## src/rtl/mac_unit_pipe.sv

```systemverilog
// mac_unit_pipe: two-stage pipelined multiply-accumulate unit.
// Stage 1 registers the full-width product of A and B. Stage 2 sign- or
// zero-extends it and accumulates it. A dot product is framed every VEC_LEN
// accepted samples, and out_last marks the final value of each vector.
// overflow is sticky within a vector. A synchronous clear aborts the vector.
// Optional feature: define MAC_SATURATE_EN to clamp acc_out on overflow.
// Without MAC_SATURATE_EN, acc_out wraps modulo 2^ACC_W.
module mac_unit_pipe #(
    parameter int DATA_W  = 8,
    parameter int ACC_W   = 24,
    parameter int VEC_LEN = 4,
    parameter int SIGNED  = 0
) (
    input  logic              clk,
    input  logic              rst,
    input  logic              in_valid,
    input  logic              clear,
    input  logic [DATA_W-1:0] A,
    input  logic [DATA_W-1:0] B,
    output logic [ACC_W-1:0]  acc_out,
    output logic              out_valid,
    output logic              out_last,
    output logic              overflow
);

    localparam int PROD_W = 2 * DATA_W;
    localparam int CNT_W  = (VEC_LEN > 1) ? $clog2(VEC_LEN) : 1;
    localparam logic [CNT_W-1:0] CNT_END = CNT_W'(VEC_LEN - 1);

    // Stage-1 state
    logic [PROD_W-1:0] r_prod;
    logic              r_v1;
    logic              r_last1;
    logic [CNT_W-1:0]  r_cnt;

    // Stage-2 bookkeeping: next stage-2 sample starts a fresh vector
    logic              r_fresh;

    logic [PROD_W-1:0] w_prod;
    logic [ACC_W-1:0]  w_prod_ext;
    logic [ACC_W-1:0]  w_sum;
    logic              w_carry;
    logic              w_add_ovf;
    logic [ACC_W-1:0]  w_acc_next;
    logic              w_cnt_at_end;

    assign w_cnt_at_end = (r_cnt == CNT_END);

    // The multiply and extension are the only places where signedness matters.
    // Operands are pre-extended to PROD_W so the truncated product is exact.
    generate
        if (SIGNED != 0) begin : g_signed
            assign w_prod     = $signed({{DATA_W{A[DATA_W-1]}}, A})
                              * $signed({{DATA_W{B[DATA_W-1]}}, B});
            assign w_prod_ext = ACC_W'($signed(r_prod));
            // Sign overflow: like-signed operands produce a result of the other sign.
            assign w_add_ovf  = (acc_out[ACC_W-1] == w_prod_ext[ACC_W-1])
                             && (w_sum[ACC_W-1] != acc_out[ACC_W-1]);
        end else begin : g_unsigned
            assign w_prod     = {{DATA_W{1'b0}}, A} * {{DATA_W{1'b0}}, B};
            assign w_prod_ext = ACC_W'(r_prod);
            assign w_add_ovf  = w_carry;
        end
    endgenerate

    assign {w_carry, w_sum} = {1'b0, acc_out} + {1'b0, w_prod_ext};

`ifdef MAC_SATURATE_EN
    logic [ACC_W-1:0] w_sat_val;

    // Clamp target: all-ones when unsigned. When signed, the extreme value on
    // the side the addend pushed toward (both operands share a sign on overflow).
    always_comb begin
        if (SIGNED == 0) begin
            w_sat_val = '1;
        end else if (w_prod_ext[ACC_W-1]) begin
            w_sat_val = {1'b1, {(ACC_W-1){1'b0}}};
        end else begin
            w_sat_val = {1'b0, {(ACC_W-1){1'b1}}};
        end
    end
`endif

    // Accumulator update for a non-first sample: clamp or wrap on overflow.
    always_comb begin
        // NOTE: default assignment first so every path drives the signal and no latch is inferred.
        w_acc_next = w_sum;
`ifdef MAC_SATURATE_EN
        if (w_add_ovf) begin
            w_acc_next = w_sat_val;
        end
`endif
    end

    // Stage 1: accept a sample, register its product, and track the position in the vector.
    always_ff @(posedge clk or negedge rst) begin
        if (!rst) begin
            // NOTE: sequential state uses non-blocking assignments so all registers update together.
            r_prod  <= '0;
            r_v1    <= 1'b0;
            r_last1 <= 1'b0;
            r_cnt   <= '0;
        end else if (clear) begin
            r_v1    <= 1'b0;
            r_last1 <= 1'b0;
            r_cnt   <= '0;
        end else if (in_valid) begin
            r_prod  <= w_prod;
            r_v1    <= 1'b1;
            r_last1 <= w_cnt_at_end;
            r_cnt   <= w_cnt_at_end ? '0 : r_cnt + 1'b1;
        end else begin
            r_v1    <= 1'b0;
        end
    end

    // Stage 2: load or accumulate, raise the output pulses, and maintain the sticky overflow flag.
    always_ff @(posedge clk or negedge rst) begin
        if (!rst) begin
            acc_out   <= '0;
            out_valid <= 1'b0;
            out_last  <= 1'b0;
            overflow  <= 1'b0;
            r_fresh   <= 1'b1;
        end else if (clear) begin
            acc_out   <= '0;
            out_valid <= 1'b0;
            out_last  <= 1'b0;
            overflow  <= 1'b0;
            r_fresh   <= 1'b1;
        end else if (r_v1) begin
            out_valid <= 1'b1;
            out_last  <= r_last1;
            r_fresh   <= r_last1;
            if (r_fresh) begin
                acc_out  <= w_prod_ext;
                overflow <= 1'b0;
            end else begin
                acc_out  <= w_acc_next;
                overflow <= overflow | w_add_ovf;
            end
        end else begin
            out_valid <= 1'b0;
            out_last  <= 1'b0;
        end
    end

endmodule

```

## config.mk

```make
export PLATFORM = asap7
export DESIGN_NAME = mac_unit_pipe
export DESIGN_NICKNAME = d
export VERILOG_FILES = /design/src/rtl/mac_unit_pipe.sv
export SDC_FILE = /design/constraint.sdc
export NUM_CORES = 1
export LEC_CHECK = 0
export ABC_AREA = 1
export BUFFER_PORTS_ARGS = -buffer_cell BUFx2_ASAP7_75t_R
export CELL_PAD_IN_SITES_DETAIL_PLACEMENT = 1
export CELL_PAD_IN_SITES_GLOBAL_PLACEMENT = 1
export CORE_MARGIN = 1
export CORE_UTILIZATION = 48
export CORNER = BC
export CTS_CLUSTER_SIZE = 8
export DETAILED_ROUTE_END_ITERATION = 12
export GPL_TIMING_DRIVEN = 0
export PLACE_DENSITY = 0.81
export RECOVER_POWER = 50
export SETUP_SLACK_MARGIN = 30.0
export SYNTH_ARGS = -nofsm -noshare
export SYNTH_HDL_FRONTEND = slang
export SYNTH_SLANG_ARGS = --single-unit
```

## constraint.sdc

```tcl
# times in ps, capacitances in fF
create_clock -name clk -period 699 [get_ports clk]
set_input_delay 174.75 -clock clk [delete_from_list [all_inputs] [get_ports clk]]
set_output_delay 174.75 -clock clk [all_outputs]
set_load 0.5 [all_outputs]
```

==> summary by stage <==
Final layout
Leaving out fill and tap cells, the most frequent cells in the layout are INVx1, AND2x2, NOR2x1, BUFx2, AO21x1. At the end of the flow, the number of nets in the layout was ~800. After filler insertion, the fill cell instance count of the layout stands at 1,215. The finished layout holds roughly 830 standard cells, fillers aside. The library cell used most frequently in the layout, excluding fill and tap cells, is INVx1. The layout cell share with drive strength beyond 1 is approximately 31%. From synthesis to final layout, the design area changed by 10.7%. The number of antenna diodes in the final layout is 0.

CTS
The CTS buffer count is 5. Clock tree synthesis selected as its root buffer the cell BUFx4. Clock-pin slew was measured on the worst setup and hold paths at 22 ps. The number of resized instances in the post-cts repair step is 0. The clock tree from TritonCTS is built.

The number of clock sinks is 48. The clock tree synthesis step divided the H-tree into 2 levels. No sink is reached through more buffers than the 2 on the longest clock path. For the worst-skew pair, the clock arrives at the later sink with an insertion delay of between 40 and 50 ps. The number of hold-repair buffers added at the cts stage is 0. Post-CTS timing repair inserted 0 buffers for setup.

Logic synthesis
Of the post-synthesis cell area, the dominant cell type holds approximately a quarter. The synthesized instance count is approximately 650. The number of distinct standard cells referenced by the synthesized netlist is 35. The largest area contributor in the synthesized netlist is DFFASRHQNx1.

The average footprint of a synthesized cell is about 0.12 µm². Ranked by total cell area, the synthesized netlist is headed by DFFASRHQNx1, FAx1, AND2x2, XOR2x2, INVx1. For this run, the number of Yosys warnings is 1. For this run, the register share of the synthesized area comes to a little under a quarter. Counting flops and latches in the post-synthesis netlist gives 48.

The mapped cell area is 77.9 µm².

Critical path
The worst setup path startpoint is A[3]. The worst setup path is of the in -> reg kind. The number of buffers and inverters on the critical path is 5. For the worst setup path, the data arrival time is a little under 600 ps. The worst-path cell with the longest stage delay is FAx1. The worst register-to-register path begins at r_prod[1]$_DFFE_PN0P_. The critical path goes through BUFx2 -> BUFx2 -> AND2x2 -> FAx1 -> INVx1 -> FAx1 -> INVx1 -> FAx1 -> INVx1 -> FAx1 -> OR2x2 -> OA21x2 -> AOI22x1 -> NAND2x1 -> AO21x1 -> OAI21x1 -> NAND2x1 -> NAND2x1 -> AOI21x1 -> OAI21x1 -> NAND2x1. The delay of the slowest critical-path stage is approximately 53 ps. The kind of start point of the critical path is an input port. The critical path required time is about 730 ps. In this run the worst path has a maximum fanout of 10. The dominant delay contributor by cell family on the critical path is adder cells.

STA classifies the critical path endpoint as a register.

Drt
The routed via count is approximately 5,100. The residual antenna-violating net count after detailed routing is 0. For this block, the routed nets add up to 1430 µm of wire. After the first detailed-routing iteration, the DRC count stood at between 100 and 150. The routed length on M3 is slightly above 800 µm. The vias per cell is between 6 and 7. For this run, design rule violations remaining after detail routing come to 0. The number of iterations in the first detailed-routing pass is 4. Summed over all nets, wire length on M4 after detailed routing comes to ~78 µm.

The total routed wire length on the M2 layer is between 500 and 600 µm. After detailed routing, the average wire length per cell comes to approximately 1.7 µm.

Floorplanning
The die outline height is around 15 µm. Row generation in the floorplan step produced 46 rows. The core region is roughly 160 µm². Once the floorplan was initialized, standard cells occupied 49.4% of the core.

The die covers around 220 µm². The die width is ~15 µm. The I/O pin count is between 40 and 50.

Timing
Setup violations remaining at the end of the flow were counted as 0. Static timing analysis puts the maximum clock frequency at between 1500 and 2000 MHz. Setup repair after global routing left no endpoint under its margin. The worst path needs 551 ps of the cycle, external delays included. The count of endpoints failing hold in the final timing report is 0. The final-report max-slew violation count is 0. Measured against its own limit, the worst slew margin works out to 48.1%. Adding up every negative setup slack in the final design gives 0 ps. Between clock sinks in the finished design, the worst skew comes to 3.95 ps. The actual slew at the worst max-slew pin is about 170 ps. In the finished design, the share of the clock period the worst path needs comes to between 70% and 80%.

Placement
Once placement completed, the tool counted placed cells totaling 826. Summed over all nets, the half-perimeter wirelength after detailed placement is about 1200 µm. The count of input and output buffers is 36.

The global placer's final weighted congestion is roughly 0.55.

Power and ir drop
Summed over all nets, the switching power comes to 0.275 mW. The share of total power in combinational logic is around 70%. The clock network power share is roughly a tenth.

For this design the ratio of total power to cell area is between 6000 and 7000 nW/µm². The cell-internal power is between 0.3 and 0.4 mW. Across the VDD grid, the largest voltage drop is roughly 1.8 mV. The switching power as a share of total power is between 40% and 50%. Sequential cells burn 20.9% of the power. The analysis attributes to cell leakage a power of approximately 52 nW.

GRT
Entering global routing, the biggest net connects just under 50 pins. The global-route usage over all layers is about 8.7%. The total grt overflow is 0. The via count of the first global-routing pass was around 5,500. The first global-routing pass estimated 2470 µm of wire.

Hold path
The launch point of the worst hold path is r_last1$_DFFE_PN0P_. The min-delay analysis places its worst path in the category reg -> reg.

Outcome
The run finished with clean final reports.

Run
The tool flagged a number of max-cap violations equal to 0.
-- registers in the layout (all words and copies together) (netlist names) --
signal,flops
out_last,1
r_fresh,1
out_valid,1
r_cnt,2
acc_out,24
r_v1,1
r_prod,16
overflow,1
r_last1,1
-- worst reg2reg max path, delay by kind of cell, from the launching register on --
kind,cells,stage delay (ps)
AOI/OAI and AO/OA,4,64
adders and majority gates,2,60
buffers and inverters,2,38
DFF,1,50
and+or+nand+nor,4,66
-- metal layers --
metal | global-route usage, % | up-vias | part of all wire, %
M7 | 0 | - | 0
M5 | 1.51 | 0 | 1.5
M3 | 20.6 | 164 | 58
M6 | 0 | 0 | 0
M4 | 1.46 | 21 | 5.5
M2 | 17.9 | 2918 | 35
M1 | - | 2033 | -
-- cell usage after synthesis --
cell type and count:
OAI21x1 30, XOR2x1 3, NAND2x2 1, AND2x2 79, NAND2x1 47, NAND3x2 1, FAx1 38, INVx2 5
DFFASRHQNx1 48, AO21x2 2, TIEHIx1 1, OA21x2 9, AND4x1 2, NAND3x1 4, XNOR2x1 2, XOR2x2 39
BUFx3 2, MAJx2 3, INVx1 127, NOR2x2 8, BUFx6f 4, AO21x1 49, NOR2x1 62, OAI22x1 10
AOI21x1 19, AO211x2 1, XNOR2x2 12, OA211x2 2, AOI22x1 3, AND3x1 8, OR2x2 3, AO22x1 2
BUFx2 17, AO32x1 7, AOI211x1 1
-- worst paths after layout --
check,endpoint,slack (ps),cells past startpoint
min in group asynchronous,acc_out[17]$_DFFE_PN0P_,157,1
max in group asynchronous,r_fresh$_DFFE_PN1P_,479,1
hold reg to reg,r_fresh$_DFFE_PN1P_,39,1
setup / recovery,r_prod[14]$_DFFE_PN0P_,148,21
hold / removal,r_fresh$_DFFE_PN1P_,39,1
setup reg to reg,acc_out[13]$_DFFE_PN0P_,406,12
-- cell families after synthesis --
family / count (synthesis) / synth area share [%]
buf+inv: 155 / 10.1
fa+ha+maj: 41 / 10.5
compound gates: 135 / 18.9
flops: 48 / 23.4
simple gates: 215 / 25.5
xor+xnor: 56 / 11.6
other cells: 1 / 0.0562
-- area by class of cell --
cell class | instances | area, µm² | area share [%]
clock buffers | 5 | 0.510 | 0.592
well taps | 92 | 2.68 | 3.11
tie cells | 48 | 2.10 | 2.43
multi-input cells | 447 | 51.8 | 60.1
flip-flops and latches | 48 | 18.2 | 21.1
clock inverters | 3 | 0.467 | 0.541
plain buffers | 23 | 2.00 | 2.32
repair buffers | 36 | 2.62 | 3.04
inverters | 132 | 5.85 | 6.78
-- through the flow --
stage	utilization [%]	instance area, µm²	hold slack [ps]	worst slack, ps	power (mW)
2_1_floorplan	-	79.9	38.2	143	0.504
3_3_place_gp	54.1	85.2	39.6	104	0.534
3_5_place_dp	54.1	85.2	39.7	99.0	0.541
4_1_cts	54.7	86.2	38.8	146	0.598
5_1_grt	54.7	86.2	40.7	127	0.621
6_report	54.7	86.2	39.3	148	0.594
-- power groups by stage --
stage | Sequential, mW | Combinational, mW | Clock [mW]
4_1_cts | 0.125 | 0.415 | 0.0586
5_1_grt | 0.126 | 0.434 | 0.0616
3_3_place_gp | 0.126 | 0.408 | 0
2_1_floorplan | 0.123 | 0.381 | 0
6_report | 0.124 | 0.412 | 0.0579
3_5_place_dp | 0.127 | 0.414 | 0
(Power assumes the default switching activity.)
